**config.mk**
```make
export PLATFORM = asap7
export DESIGN_NAME = reg64_loader
export DESIGN_NICKNAME = d
export VERILOG_FILES = /design/src/rtl/reg64_loader.sv
export SDC_FILE = /design/constraint.sdc
export NUM_CORES = 1
export LEC_CHECK = 0
export ABC_AREA = 0
export BUFFER_PORTS_ARGS = -buffer_cell BUFx2_ASAP7_75t_R
export CAP_MARGIN = 10
export CORE_UTILIZATION = 25
export CORNER = BC
export DETAILED_ROUTE_END_ITERATION = 7
export SYNTH_ARGS = -nofsm -noshare
export SYNTH_HDL_FRONTEND = slang
export SYNTH_SLANG_ARGS = --single-unit
export TNS_END_PERCENT = 20
```
**constraint.sdc**
```tcl
# times in ps, capacitances in fF
create_clock -name Clk -period 680 [get_ports Clk]
set_clock_uncertainty 10 [all_clocks]
set_input_delay 34 -clock Clk [delete_from_list [all_inputs] [get_ports Clk]]
set_output_delay 34 -clock Clk [all_outputs]
set_load 5 [all_outputs]
```
**src/rtl/reg64_loader.sv**
```systemverilog
// Byte-stream loader for a 64-bit holding register: assembles bytes LSB-first,
// writes the word with a one-cycle En pulse, and reads it back on request.
module reg64_loader #(
  parameter int WIDTH = 64
) (
  input  logic             Clk,
  input  logic             Rst,
  input  logic [7:0]       byte_in,
  input  logic             byte_valid,
  output logic             byte_ready,
  input  logic             start_read,
  output logic [WIDTH-1:0] reg_in,
  output logic             reg_En,
  output logic             reg_Read,
  input  logic [WIDTH-1:0] reg_out,
  output logic [WIDTH-1:0] rd_data,
  output logic             rd_valid,
  output logic             match,
  output logic             busy
);

  localparam int NBYTES = WIDTH / 8;
  localparam int CW     = (NBYTES > 1) ? $clog2(NBYTES) : 1;
  localparam logic [CW-1:0] LAST_BYTE = CW'(NBYTES - 1);

  localparam logic [1:0] IDLE  = 2'd0;
  localparam logic [1:0] WRITE = 2'd1;
  localparam logic [1:0] READ1 = 2'd2;
  localparam logic [1:0] READ2 = 2'd3;

  logic [1:0]       state;
  logic [CW-1:0]    byte_cnt;
  logic [WIDTH-1:0] shift_word;
  logic [WIDTH-1:0] word_next;
  logic [WIDTH-1:0] last_wr;
  logic             read_pend;
  logic             xfer;
  logic             word_done;
  logic             read_go;

  // NOTE: byte_ready is gated by Rst combinationally so it reads 0 throughout
  // reset, not just from the first edge after Rst rises.
  assign byte_ready = !Rst && (state == IDLE) && !(read_pend && byte_cnt == '0);
  assign xfer       = byte_valid && byte_ready;
  assign word_done  = xfer && (byte_cnt == LAST_BYTE);
  assign read_go    = (state == IDLE) && read_pend && (byte_cnt == '0);

  assign reg_En   = (state == WRITE);
  assign reg_Read = (state == READ1) || (state == READ2);
  assign busy     = (state != IDLE) || (byte_cnt != '0) || read_pend;

  // Word as it will look once the byte on the bus lands in its lane.
  always_comb begin
    word_next = shift_word;
    word_next[{byte_cnt, 3'b000} +: 8] = byte_in;
  end

  // NOTE: all state uses non-blocking assignments so every branch sees the
  // pre-edge values of state, byte_cnt and read_pend.
  always_ff @(posedge Clk or posedge Rst) begin
    if (Rst) begin
      state      <= IDLE;
      byte_cnt   <= '0;
      shift_word <= '0;
      last_wr    <= '0;
      read_pend  <= 1'b0;
      reg_in     <= '0;
      rd_data    <= '0;
      rd_valid   <= 1'b0;
      match      <= 1'b0;
    end else begin
      rd_valid <= 1'b0;

      // A new request wins over the clear, so a pulse during service queues one more read.
      if (start_read)   read_pend <= 1'b1;
      else if (read_go) read_pend <= 1'b0;

      if (xfer) begin
        shift_word <= word_next;
        byte_cnt   <= word_done ? '0 : byte_cnt + 1'b1;
      end

      case (state)
        IDLE: begin
          if (word_done) begin
            reg_in  <= word_next;
            last_wr <= word_next;
            state   <= WRITE;
          end else if (read_go) begin
            state <= READ1;
          end
        end
        WRITE: state <= IDLE;
        READ1: state <= READ2;
        READ2: begin
          rd_data  <= reg_out;
          match    <= (reg_out == last_wr);
          rd_valid <= 1'b1;
          state    <= IDLE;
        end
        default: state <= IDLE;
      endcase
    end
  end

endmodule

```
**asap7_excerpts/config.mk**
```make
# Some lines of asap7/config.mk
# The design's config.mk overrides what is set with ?=.
export DONT_USE_CELLS          = *x1p*_ASAP7* *xp*_ASAP7*
export DONT_USE_CELLS          += SDF* ICG*
export MIN_ROUTING_LAYER       ?= M2
export MIN_CLK_ROUTING_LAYER   ?= M4
export MAX_ROUTING_LAYER       ?= M7
```
**asap7_excerpts/tech.lef**
```lef
# Some lines of asap7/lef/asap7_tech_1x_201209.lef
LAYER M1
  TYPE ROUTING ;
  DIRECTION VERTICAL ;
  PITCH 0.036 ;
  WIDTH 0.018 ;
END M1
LAYER M2
  TYPE ROUTING ;
  DIRECTION HORIZONTAL ;
  WIDTH 0.018 ;
  PITCH 0.045 0.036 ;
END M2
LAYER M3
  TYPE ROUTING ;
  DIRECTION VERTICAL ;
  PITCH 0.036 ;
  WIDTH 0.018 ;
END M3
LAYER M4
  TYPE ROUTING ;
  DIRECTION HORIZONTAL ;
  PITCH 0.048 ;
  WIDTH 0.024 ;
END M4
LAYER M5
  TYPE ROUTING ;
  DIRECTION VERTICAL ;
  PITCH 0.048 ;
  WIDTH 0.024 ;
END M5
LAYER M6
  TYPE ROUTING ;
  DIRECTION HORIZONTAL ;
  PITCH 0.064 ;
  WIDTH 0.032 ;
END M6
LAYER M7
  TYPE ROUTING ;
  DIRECTION VERTICAL ;
  PITCH 0.064 ;
  WIDTH 0.032 ;
  TYPE ROUTING ;
  DIRECTION VERTICAL ;
END M7
# Some lines of asap7/lef/asap7sc7p5t_28_R_1x_220121a.lef
SITE asap7sc7p5t
  CLASS CORE ;
  SIZE 0.054 BY 0.270 ;
END asap7sc7p5t
```
**asap7_excerpts/setRC.tcl**
```tcl
# Some lines of asap7/setRC.tcl
# kohm/um and fF/um, for estimates until the routed wires are extracted.
set_layer_rc -layer M2 -resistance 4.62311E-02 -capacitance 1.84542E-01
set_layer_rc -layer M3 -resistance 3.63251E-02 -capacitance 1.53955E-01
set_layer_rc -layer M4 -resistance 2.03083E-02 -capacitance 1.89434E-01
set_layer_rc -layer M5 -resistance 1.93005E-02 -capacitance 1.71593E-01
set_layer_rc -layer M6 -resistance 1.18619E-02 -capacitance 1.76146E-01
set_layer_rc -layer M7 -resistance 1.25311E-02 -capacitance 1.47030E-01
set_wire_rc -signal -resistance 3.23151E-02 -capacitance 1.73323E-01
set_wire_rc -clock -resistance 5.13971E-02 -capacitance 1.44549E-01
```
**asap7_excerpts/cells.lib**
```liberty
/* Excerpt of the cell library that the flow read, with its values unchanged. It holds, for a
   selection of cell families, the type with the most instances after synthesis (run 1). It also
   covers part of the worst setup path after synthesis (run 1). Some of that path's arcs have their
   delay table, with only the index points near the path's slews and loads. Where several tables fit
   an arc's edges, the slowest sets its delay; tables that set no delay on this path are left out.
   Units and nominal conditions, the same in each file, are given once. Other cells, attributes and
   tables are omitted. */
/* asap7/lib/NLDM/asap7sc7p5t_AO_RVT_FF_nldm_211120.lib.gz */
library (asap7sc7p5t_AO_RVT_FF_nldm_211120) {
  delay_model : table_lookup;
  capacitive_load_unit (1,ff);
  leakage_power_unit : "1pW";
  time_unit : "1ps";
  voltage_unit : "1V";
  nom_temperature : 0;
  nom_voltage : 0.77;
  operating_conditions (PVT_0P77V_0C) {
    process : 1;
    temperature : 0;
    voltage : 0.77;
  }
  lu_table_template (delay_template_7x7_x1) {
    variable_1 : input_net_transition;
    variable_2 : total_output_net_capacitance;
  }
  cell (AO21x2_ASAP7_75t_R) {
    area : 0.10206;
    pin (Y) {
      direction : output;
      function : "(A1 * A2) + (B)";
      max_capacitance : 92.16;
      timing () {
        related_pin : "B";
        timing_sense : positive_unate;
        timing_type : combinational;
        when : "(!A1 * A2)";
        cell_rise (delay_template_7x7_x1) {
          index_1 ("5, 10");
          index_2 ("1.44, 2.88, 5.76");
          values ( \
            "11.8225, 14.0856, 18.1421", \
            "13.3961, 15.6574, 19.7166" \
          );
        }
      }
    }
    pin (A1) {
      direction : input;
      capacitance : 0.619635;
      rise_capacitance : 0.619635;
      fall_capacitance : 0.612907;
    }
    pin (A2) {
      direction : input;
      capacitance : 0.635558;
      rise_capacitance : 0.635482;
      fall_capacitance : 0.635558;
    }
    pin (B) {
      direction : input;
      capacitance : 0.635811;
      rise_capacitance : 0.628616;
      fall_capacitance : 0.635811;
    }
  }
}
/* asap7/lib/NLDM/asap7sc7p5t_INVBUF_RVT_FF_nldm_220122.lib.gz */
library (asap7sc7p5t_INVBUF_RVT_FF_nldm_211120) {
  lu_table_template (delay_template_7x7_x1) {
    variable_1 : input_net_transition;
    variable_2 : total_output_net_capacitance;
  }
  cell (BUFx6f_ASAP7_75t_R) {
    area : 0.1458;
    pin (Y) {
      direction : output;
      function : "A";
      max_capacitance : 184.32;
      timing () {
        related_pin : "A";
        timing_sense : positive_unate;
        timing_type : combinational;
        cell_fall (delay_template_7x7_x1) {
          index_1 ("20, 40");
          index_2 ("5.76, 11.52");
          values ( \
            "18.0847, 20.795", \
            "22.59, 25.426" \
          );
        }
      }
    }
    pin (A) {
      direction : input;
      capacitance : 1.33316;
      rise_capacitance : 1.33316;
      fall_capacitance : 1.32962;
    }
  }
  cell (INVx1_ASAP7_75t_R) {
    area : 0.04374;
    leakage_power () {
      value : 32.6162;
    }
    pin (Y) {
      direction : output;
      function : "!A";
      max_capacitance : 46.08;
      timing () {
        related_pin : "A";
        timing_sense : negative_unate;
        timing_type : combinational;
        cell_fall (delay_template_7x7_x1) {
          index_1 ("5, 10");
          index_2 ("23.04, 46.08");
          values ( \
            "56.2699, 109.458", \
            "57.8164, 110.967" \
          );
        }
      }
    }
    pin (A) {
      direction : input;
      capacitance : 0.683716;
      rise_capacitance : 0.683678;
      fall_capacitance : 0.683716;
    }
  }
}
/* asap7/lib/NLDM/asap7sc7p5t_OA_RVT_FF_nldm_211120.lib.gz */
library (asap7sc7p5t_OA_RVT_FF_nldm_211120) {
  lu_table_template (delay_template_7x7_x1) {
    variable_1 : input_net_transition;
    variable_2 : total_output_net_capacitance;
  }
  cell (OA211x2_ASAP7_75t_R) {
    area : 0.11664;
    pin (Y) {
      direction : output;
      function : "(A1 * B * C) + (A2 * B * C)";
      max_capacitance : 92.16;
      timing () {
        related_pin : "C";
        timing_sense : positive_unate;
        timing_type : combinational;
        when : "(A1 * A2 * B)";
        cell_fall (delay_template_7x7_x1) {
          index_1 ("80, 160, 320");
          index_2 ("1.44, 2.88, 5.76");
          values ( \
            "51.105, 54.2167, 59.0118", \
            "68.6112, 72.0345, 77.2663", \
            "94.7547, 98.6063, 104.514" \
          );
        }
      }
    }
    pin (A1) {
      direction : input;
      capacitance : 0.541166;
      rise_capacitance : 0.536639;
      fall_capacitance : 0.541166;
    }
    pin (A2) {
      direction : input;
      capacitance : 0.570419;
      rise_capacitance : 0.570067;
      fall_capacitance : 0.570419;
    }
    pin (B) {
      direction : input;
      capacitance : 0.437017;
      rise_capacitance : 0.437017;
      fall_capacitance : 0.430291;
    }
    pin (C) {
      direction : input;
      capacitance : 0.447261;
      rise_capacitance : 0.447261;
      fall_capacitance : 0.439142;
    }
  }
  cell (OA21x2_ASAP7_75t_R) {
    area : 0.10206;
    leakage_power () {
      value : 118.393;
    }
    pin (Y) {
      direction : output;
      function : "(A1 * B) + (A2 * B)";
      max_capacitance : 92.16;
    }
    pin (A1) {
      direction : input;
      capacitance : 0.618357;
      rise_capacitance : 0.61012;
      fall_capacitance : 0.618357;
    }
    pin (A2) {
      direction : input;
      capacitance : 0.64849;
      rise_capacitance : 0.64849;
      fall_capacitance : 0.648421;
    }
    pin (B) {
      direction : input;
      capacitance : 0.636321;
      rise_capacitance : 0.636321;
      fall_capacitance : 0.629252;
    }
  }
}
/* asap7/lib/NLDM/asap7sc7p5t_SIMPLE_RVT_FF_nldm_211120.lib.gz */
library (asap7sc7p5t_SIMPLE_RVT_FF_nldm_250407) {
  lu_table_template (delay_template_7x7) {
    variable_1 : input_net_transition;
    variable_2 : total_output_net_capacitance;
  }
  cell (AND5x2_ASAP7_75t_R) {
    area : 0.2916;
    pin (Y) {
      direction : output;
      function : "(A * B * C * D * E)";
      max_capacitance : 368.64;
      timing () {
        related_pin : "E";
        timing_sense : positive_unate;
        timing_type : combinational;
        cell_fall (delay_template_7x7) {
          index_1 ("5, 10, 20, 40");
          index_2 ("5.76, 11.52");
          values ( \
            "26.6267, 33.9545", \
            "28.2885, 35.6332", \
            "31.6945, 39.0312", \
            "38.1972, 45.4829" \
          );
        }
      }
    }
    pin (A) {
      direction : input;
      capacitance : 1.08663;
      rise_capacitance : 1.08328;
      fall_capacitance : 1.08663;
    }
    pin (B) {
      direction : input;
      capacitance : 1.0386;
      rise_capacitance : 1.0386;
      fall_capacitance : 1.00759;
    }
    pin (C) {
      direction : input;
      capacitance : 1.07039;
      rise_capacitance : 1.07039;
      fall_capacitance : 1.03911;
    }
    pin (D) {
      direction : input;
      capacitance : 1.03709;
      rise_capacitance : 1.03709;
      fall_capacitance : 1.00225;
    }
    pin (E) {
      direction : input;
      capacitance : 1.02537;
      rise_capacitance : 1.02537;
      fall_capacitance : 0.990492;
    }
  }
  cell (NOR2x1_ASAP7_75t_R) {
    area : 0.08748;
    pin (Y) {
      direction : output;
      function : "(!A * !B)";
      max_capacitance : 46.08;
      timing () {
        related_pin : "B";
        timing_sense : negative_unate;
        timing_type : combinational;
        cell_rise (delay_template_7x7) {
          index_1 ("10, 20");
          index_2 ("0.72, 1.44, 2.88");
          values ( \
            "7.35075, 9.4301, 13.2457", \
            "9.11875, 11.9025, 16.3684" \
          );
        }
      }
    }
    pin (A) {
      direction : input;
      capacitance : 1.08944;
      rise_capacitance : 1.05275;
      fall_capacitance : 1.08944;
    }
    pin (B) {
      direction : input;
      capacitance : 1.10419;
      rise_capacitance : 1.10419;
      fall_capacitance : 1.10223;
    }
  }
  cell (OR3x1_ASAP7_75t_R) {
    area : 0.08748;
    cell_leakage_power : 72.8067;
    leakage_power () {
      value : 72.8067;
    }
    pin (Y) {
      direction : output;
      function : "(A) + (B) + (C)";
      max_capacitance : 46.08;
    }
    pin (A) {
      direction : input;
      capacitance : 0.653695;
      rise_capacitance : 0.653695;
      fall_capacitance : 0.652467;
    }
    pin (B) {
      direction : input;
      capacitance : 0.613187;
      rise_capacitance : 0.60146;
      fall_capacitance : 0.613187;
    }
    pin (C) {
      direction : input;
      capacitance : 0.646268;
      rise_capacitance : 0.633163;
      fall_capacitance : 0.646268;
    }
  }
}
/* asap7/lib/NLDM/asap7sc7p5t_SEQ_RVT_FF_nldm_220123.lib */
library (asap7sc7p5t_SEQ_RVT_FF_nldm_220123) {
  cell (DFFASRHQNx1_ASAP7_75t_R) {
    area : 0.37908;
    leakage_power () {
      value : 190.671;
    }
    pin (QN) {
      direction : output;
      function : "IQN";
      max_capacitance : 46.08;
    }
    pin (CLK) {
      direction : input;
      capacitance : 0.503152;
      rise_capacitance : 0.503152;
      fall_capacitance : 0.502958;
    }
    pin (D) {
      direction : input;
      capacitance : 0.623429;
      rise_capacitance : 0.623429;
      fall_capacitance : 0.620511;
    }
    pin (RESETN) {
      direction : input;
      capacitance : 0.802909;
      rise_capacitance : 0.802909;
      fall_capacitance : 0.800303;
    }
    pin (SETN) {
      direction : input;
      capacitance : 1.16446;
      rise_capacitance : 1.16211;
      fall_capacitance : 1.16446;
    }
    ff (IQN,IQNN) {
      clear : "!SETN";
      clocked_on : "CLK";
      next_state : "!D";
      preset : "!RESETN";
    }
  }
}
```
Word level (Yosys, flattened, before mapping)
Cells that the tools add are included.

operators by class
  add/sub/neg operators = 2
  multipliers = 0
  div/mod/pow operators = 0
  $lt $le $gt $ge = 0
  equal/unequal tests = 6
  shift operators = 2
  muxes and demuxes = 8
  bitwise logic cells = 0
  reductions and logical operators = 19

operators by type and width
  operator                                                                 count
  64-bit bitwise mux                                                       1
  64-bit == test                                                           1
  8-bit by 8-bit variable shift with 64-bit output (first input constant)  1
  8-bit by 8-bit variable part select with 64-bit output                   1
  6-bit negation with 8-bit output                                         1
  1-bit logical AND                                                        7
  2-bit case mux with 3 select lines                                       1
  2-bit == test (second input constant)                                    2
  2-bit 2-to-1 mux                                                         2
  2-bit nonzero test                                                       2
  3-bit by 1-bit adder with 3-bit output (second input constant)           1
  3-bit == test (second input constant)                                    1
  3-bit logical NOT                                                        1
  1-bit logical OR                                                         3
  1-bit 2-to-1 mux                                                         3
  3-bit 2-to-1 mux                                                         1
  3-bit inequality test (second input constant)                            1
  3-bit nonzero test                                                       1
  2-bit by 1-bit == test with 1-bit output (second input constant)         1
  1-bit logical NOT                                                        2
  2-bit logical NOT                                                        1
  2-bit AND reduction                                                      1
  2-bit OR reduction                                                       1

storage, ports and cells
  bits in registers = 200
  latch bits = 0
  memory bits (writable) = 0
  memory bits (read-only) = 0
  output and inout bits = 134
  memories kept = 0

Logic depth before layout (Yosys ltp)
Gate-level depths: netlist (run 1).

  word-level depth = 8
  gate-level depth with buffers = 8

Least setup slack after synthesis (run 1)
Ideal clock, no wire load.

  kind = in2reg
  start point = input port Rst
  end point = register shift_word[16]
  setup time = 14.6 ps
  arrival = 648.6 ps
  required time = 655.4 ps
  path slack = 6.8 ps
  stages on the path = 7
  cell sequence = INVx1 -> OA211x2 -> BUFx6f -> AND5x2 -> BUFx6f -> NOR2x1 -> AO21x2

between the ends
  longest elaborated chain between the ends = 4

ends and longest elaborated chain
  element                         line  RTL
  start, declared                 7     input logic Rst,
  1-bit logical NOT (no line)     n/a
  1-bit logical AND (2 in a row)  43    assign byte_ready = !Rst && (state == IDLE) && !(read_pend && byte_cnt == '0);
  via byte_ready                  10    output logic byte_ready,
  1-bit logical AND               44    assign xfer = byte_valid && byte_ready;
  end signal, assigned            79    shift_word <= word_next;
  end, declared                   33    logic [WIDTH-1:0] shift_word;

The timed path passes the listed nets, and every way through them passes these cells.
A chain may end at the register's enable or synchronous reset.

Worst setup path in the final report (run 1)
  start point = register byte_cnt[1]
  end point = register reg_in[16]

between the ends
  longest elaborated chain between the ends = 7
  elaborated cells on any way between the ends = 12
  classes of those cells = add/sub (1); eq/ne (1); shift (2); mux (1); reduce/logical (7)

ends and longest elaborated chain
  element                                                                   line  RTL
  start, declared                                                           32    logic [CW-1:0] byte_cnt;
  start signal, assigned                                                    80    byte_cnt <= word_done ? '0 : byte_cnt + 1'b1;
  branches (longest 7 deep; another with 6-bit negation with 8-bit output)  n/a
  end signal, assigned                                                      86    reg_in <= word_next;
  end, declared                                                             12    output logic [WIDTH-1:0] reg_in,

Several ways; the timed one is not identified.

Use of the excerpt's cells after synthesis (run 1)
cells by type
  cell type         count  area of all instances (µm²)
  DFFASRHQNx1       192    72.783
  INVx1             145    6.342
  OA21x2            129    13.166
  OR3x1             81     7.086
  NOR2x1            34     2.974
  BUFx6f            6      0.875
  AO21x2            6      0.612
  AND5x2            3      0.875
  OA211x2           3      0.350
  other types (27)  287    30.283
  all cells         886    135.346

Slew, load and delay along the worst setup path after synthesis (run 1)
Ideal clock, no wire load.

launch
  kind = in2reg
  arrival at the input port = 34.0 ps

arc by arc
  cell type  arc     transitions   input transition (ps)  load (fF)  arc delay (ps)
  INVx1      A -> Y  rise -> fall  0.0                    154.10     357.5
  OA211x2    C -> Y  fall -> fall  751.3                  1.33       164.8
  BUFx6f     A -> Y  fall -> fall  29.2                   9.05       21.7
  AND5x2     E -> Y  fall -> fall  11.8                   7.94       31.7
  BUFx6f     A -> Y  fall -> fall  23.9                   7.28       19.7
  NOR2x1     B -> Y  fall -> rise  10.1                   0.63       7.1
  AO21x2     B -> Y  rise -> rise  9.9                    0.62       12.1

end of the path
  arrival = 648.6 ps
  required time = 655.4 ps
  path slack = 6.8 ps

==> results of run 1 <==
## power groups by stage
stage	clock network [mW]	registers [mW]	logic (mW)
floorplan	0	0.908	0.908
global placement	0	0.946	1.13
detailed placement	0	0.948	1.14
CTS	0.463	0.938	1.15
global route	0.477	0.951	1.19
finish	0.460	0.938	1.14
## synthesized netlist by cell type
master and count:
OA222x2 1, NOR2x2 1, BUFx3 5, OA211x2 3
NOR3x1 1, AOI22x1 3, AND4x1 8, AND5x2 3
OA22x2 5, NAND3x1 1, NAND2x1 74, OR5x1 14
AO21x2 6, BUFx4f 2, OA21x2 129, BUFx6f 6
XNOR2x2 19, AND2x4 1, OR2x2 1, AO32x1 1
AND3x1 2, BUFx2 49, INVx1 145, OAI21x1 30
AND5x1 3, OAI22x1 2, DFFASRHQNx1 192, AO221x1 1
TIEHIx1 1, AND2x2 2, AO21x1 28, OR3x1 81
XOR2x2 24, OR4x1 4, NOR2x1 34, AO22x1 4
## cell type report
| class | count | area [um^2] |
|---|---|---|
| Sequential cell | 192 | 72.8 |
| Tap cell | 170 | 4.96 |
| Clock buffer | 20 | 5.89 |
| Timing Repair Buffer | 291 | 21.4 |
| Fill cell | 2457 | 360 |
| Multi-Input combinational cell | 486 | 51.1 |
| Tie cell | 192 | 8.40 |
| Inverter | 145 | 6.39 |
| Clock inverter | 12 | 2.16 |
## path summary, 6_finish.rpt
check                            start  cells past startpoint        endpoint
max                        byte_cnt[1]                      4      reg_in[16]
min                                Rst                      2     byte_cnt[0]
min in group Clk            byte_in[3]                      3  shift_word[43]
max reg2reg                byte_cnt[1]                      4      reg_in[16]
min reg2reg                 reg_in[54]                      1      reg_in[54]
max in group asynchronous          Rst                      3     rd_data[17]
## per-layer routing
layer / up-vias / share of wire, % / track usage (%)
M1: 3553 / - / -
M2: 5601 / 38 / 17.0
M3: 713 / 46 / 14.1
M4: 154 / 11 / 2.71
M5: 2 / 4.7 / 2.46
M6: 0 / 0 / 0
M7: - / 0 / 0
## metrics by stage
stage / instances / worst slack, ps
global placement: 1398 / 319
detailed placement: 1398 / 312
finish: 1508 / 283
global route: 1508 / 285
CTS: 1508 / 308
floorplan: 1077 / 6.77
## worst reg2reg max path, stage delays in order (launching register included)
cell         delay, ps
DFFASRHQNx1         80
OR5x1               95
NOR2x2              67
BUFx6f              45
OA21x2              84
## registers in the layout, indices dropped and copies added (netlist names)
| name | count |
|---|---|
| byte_cnt | 3 |
| match | 1 |
| rd_data | 64 |
| rd_valid | 1 |
| read_pend | 1 |
| reg_in | 64 |
| shift_word | 56 |
| state | 2 |
## kinds of logic after synthesis
group / Yosys count / synth area share (%)
compound gates: 213 / 16.6
flops: 192 / 53.8
simple gates: 230 / 16.0
buf+inv: 207 / 8.47
xor+xnor: 43 / 5.10
other cells: 1 / 0.0323
==> results.toml, run 1 <==
[run_status]
outcome = "complete, but fails checks"
violations = "negative hold slack"

[logic_synthesis]
avgSynthCellArea_um2 = 0.153
ys_top_cells_by_area = "DFFASRHQNx1, OA21x2, OR3x1"
yosys_register_bits = 192
post-synth-top-area-fraction_pct = 53.8
netlist-cell-type-count = 36
yosysSeqAreaShare_pct = 53.8
synth_warnings = 1
yosys.area.top_type = "DFFASRHQNx1"
netlist_area_um2 = 135
synthCells = 886

[floorplanning]
dieArea_um2 = 638
die_x_um = 25.3
num_rows = 85
core_um2 = 533
fp.dieH_um = 25.3
ios = 210
start_util_pct = 25.4

[sta]
finalSetupViolations = 0
rsz0062_at_grt = "false"
min_period_ps = 397
finalHoldViolations = 4
relSlewSlack_pct = 36.3
period_share_pct = 58.4
hold_ws_ps = -3.64
finalSetupTns_ps = 0
tightestPinTransition_ps = 204
final_max_slew_viol_count = 0
fmax_ghz = 2.52

[cts]
postCtsSetupRepairBufs = 0
clk_pin_slew_ps = 14
cts_root_buf = "BUFx8"
clockBufferDepth = 2
numCtsBuffers = 17
h-tree-depth = 4
cts_tree = "built"
hold_buffers = 78
cts.sinks = 192
insertion_delay_ps = 63
post_cts_resized = 0

[grt]
grt_max_degree = 126
grt_overflow = 0
grt.total_usage_pct = 7.37
grt_pass1_vias = 9043
grt_pass1_wl_um = 5640

[place]
place_hpwl_um = 2960
placed_cell_area_um2 = 159
portBuffers = 209
gp_congestion = 0.557

[detailed_routing]
wl_per_cell_um = 2.60
drt_iter0_drc = 205
wirelength_um = 3920
vias = 10000
firstDrtPassIters = 4
via_per_inst = 6.65
wl_m2_um = 1500
drc = 0
route.m3.wl_um = 1810
detail-route-antenna-nets = 0
wl_m4_um = 426

[pwr]
ir_drop_v = 0.00357
power_mw = 2.54
power.density_nw_per_um2 = 14700
swShare_pct = 39.7
power_switching_mw = 1.01
power_frac_clock_pct = 18.1
p_int_mw = 1.53
seq_power_share_pct = 36.9
p_leak_nw = 83.5
comb_power_share_pct = 45.0

[layout]
final_common_cell = "BUFx2"
fin_nets = 1401
drive_gt1_share_pct = 38.9
finish.instance_area_um2 = 173
layout_common_cells = "BUFx2, DFFASRHQNx1, TIEHIx1"
num_antenna_cells = 0
area_delta_synth_final_pct = 27.9
post-route-util_pct = 32.5

[setup_path]
rrSetupSlack_ps = 283
cpPeakStageDelay_ps = 92
cp.required_ps = 715
worstSetupPathType = "register to register"
critPathBufInv = 1
critPathTopFamily = "simple AND/OR/NAND/NOR gates"
cp_cell_sequence = "OR5x1 -> NOR2x2 -> BUFx6f -> OA21x2"
cp.arrival_ps = 432
worstSetupEndpointType = "register"
cp-start-kind = "register"
crit_slowest_cell = "OR5x1"
worst-path-max-fanout = 81

[hold_path]
worstHoldPathType = "primary input to async pin"

[job]
drv_cap = 0
(Power assumes the default switching activity.)
==> run 2, diff against run 1 <==
==> constraint.sdc (replaced) <==
# times in ps, capacitances in fF
create_clock -name Clk -period 340 [get_ports Clk]
set_clock_uncertainty 10 [all_clocks]
set_input_delay 17 -clock Clk [delete_from_list [all_inputs] [get_ports Clk]]
set_output_delay 17 -clock Clk [all_outputs]
set_load 5 [all_outputs]
==> results.toml, run 2 (synthesis gave the netlist of run 1 again) <==
[run_status]
outcome = "complete, no violations"

[place]
placed_cell_area_um2 = 160
place_hpwl_um = 2980
dp.cells = 1407
dp_slack_ps = 81.2
portBuffers = 209
gp_congestion = 0.551

[layout]
layout_common_cells = "BUFx2, DFFASRHQNx1, TIEHIx1"
drive_gt1_share_pct = 43.5
area_delta_synth_final_pct = 33.5
stdcell_count = 1617
final_common_cell = "BUFx2"
fin_nets = 1510
largestRegisters = "rd_data (64), reg_in (64), shift_word (56)"
num_antenna_cells = 0
finish.instance_area_um2 = 181
post-route-util_pct = 33.9

[grt]
grt_max_degree = 105
grt_pass1_vias = 9458
grt_pass1_wl_um = 5790
grt_overflow = 0
grt.total_usage_pct = 7.53

[setup_path]
cp-start-kind = "register"
crit_slowest_cell = "DFFASRHQNx1"
worstSetupPathType = "register to primary output"
worstSetupEndpointType = "primary output"
cp.required_ps = 313
cp.arrival_ps = 264
cp_cell_sequence = "BUFx3 -> INVx1 -> NOR2x1 -> BUFx2"
cpPeakStageDelay_ps = 55
worst-path-max-fanout = 65

[floorplanning]
start_util_pct = 25.4
ios = 210
num_rows = 85
fp.dieH_um = 25.3
core_um2 = 533
dieArea_um2 = 638
die_x_um = 25.3

[detailed_routing]
detail-route-antenna-nets = 0
vias = 10700
wirelength_um = 4030
firstDrtPassIters = 4
wl_per_cell_um = 2.49
drt_iter0_drc = 206
via_per_inst = 6.59
drc = 0

[sta]
finalHoldViolations = 0
period_share_pct = 85.6
tightestPinTransition_ps = 265
rsz0062_at_grt = "false"
min_period_ps = 291
fmax_ghz = 3.43
finalSetupTns_ps = 0
final_max_slew_viol_count = 0
relSlewSlack_pct = 17.3
hold_ws_ps = 2.75
setup_ws_ps = 48.8
finalSetupViolations = 0

[cts]
cts.sinks = 192
clockBufferDepth = 2
clk_pin_slew_ps = 11
h-tree-depth = 4
post_cts_resized = 0
insertion_delay_ps = 61
postCtsSetupRepairBufs = 0
hold_buffers = 176
numCtsBuffers = 17
cts_root_buf = "BUFx8"
cts_tree = "built"

[hold_path]
worstHoldPathType = "primary input to register"

[pwr]
ir_drop_v = 0.00707
p_leak_nw = 89.1
power.density_nw_per_um2 = 28300
power_mw = 5.11

[job]
drv_cap = 0
## run 2: changes by cell type in the layout (fill, tap and decap cells not counted), sizes merged
cell and change:
CKINVDC -1, BUF +108, INV +2
## run 2: per-layer routing
layer	GRT usage (%)	up-vias	routed length [um]
M1	-	3771	-
M2	17.7	5997	1600
M3	14.4	713	1870
M4	2.00	170	334
M5	2.90	0	226
M6	0	0	0
M7	0	-	0
## run 2: power breakdown
part,switching (mW),total (mW),internal [mW]
clock network,0.383,0.882,0.499
registers,0.343,1.86,1.52
logic,1.31,2.37,1.06
## run 2: cell type report
cell class	count	area, um^2
well taps	170	4.96
multi-input cells	486	51.1
repair buffers	400	29.6
flip-flops and latches	192	72.8
clock inverters	13	1.85
inverters	145	6.39
tie cells	192	8.40
fillers	2482	352
clock buffers	19	5.61
## run 2: final timing paths
check	start	to	slack [ps]	cells past startpoint
setup / recovery	state[1]	reg_En	49	4
hold / removal	reg_out[10]	rd_data[10]	3	5
setup reg to reg	byte_cnt[0]	reg_in[62]	68	6
max in group asynchronous	Rst	rd_data[20]	232	5
hold reg to reg	reg_in[54]	reg_in[54]	28	1
min in group asynchronous	Rst	state[1]	7	5
## run 2: worst max-delay path, delay by kind of cell (launching register included)
| kind | cells | cell delay [ps] |
|---|---|---|
| buffers and inverters | 3 | 122 |
| and+or+nand+nor | 1 | 15 |
| DFF | 1 | 55 |
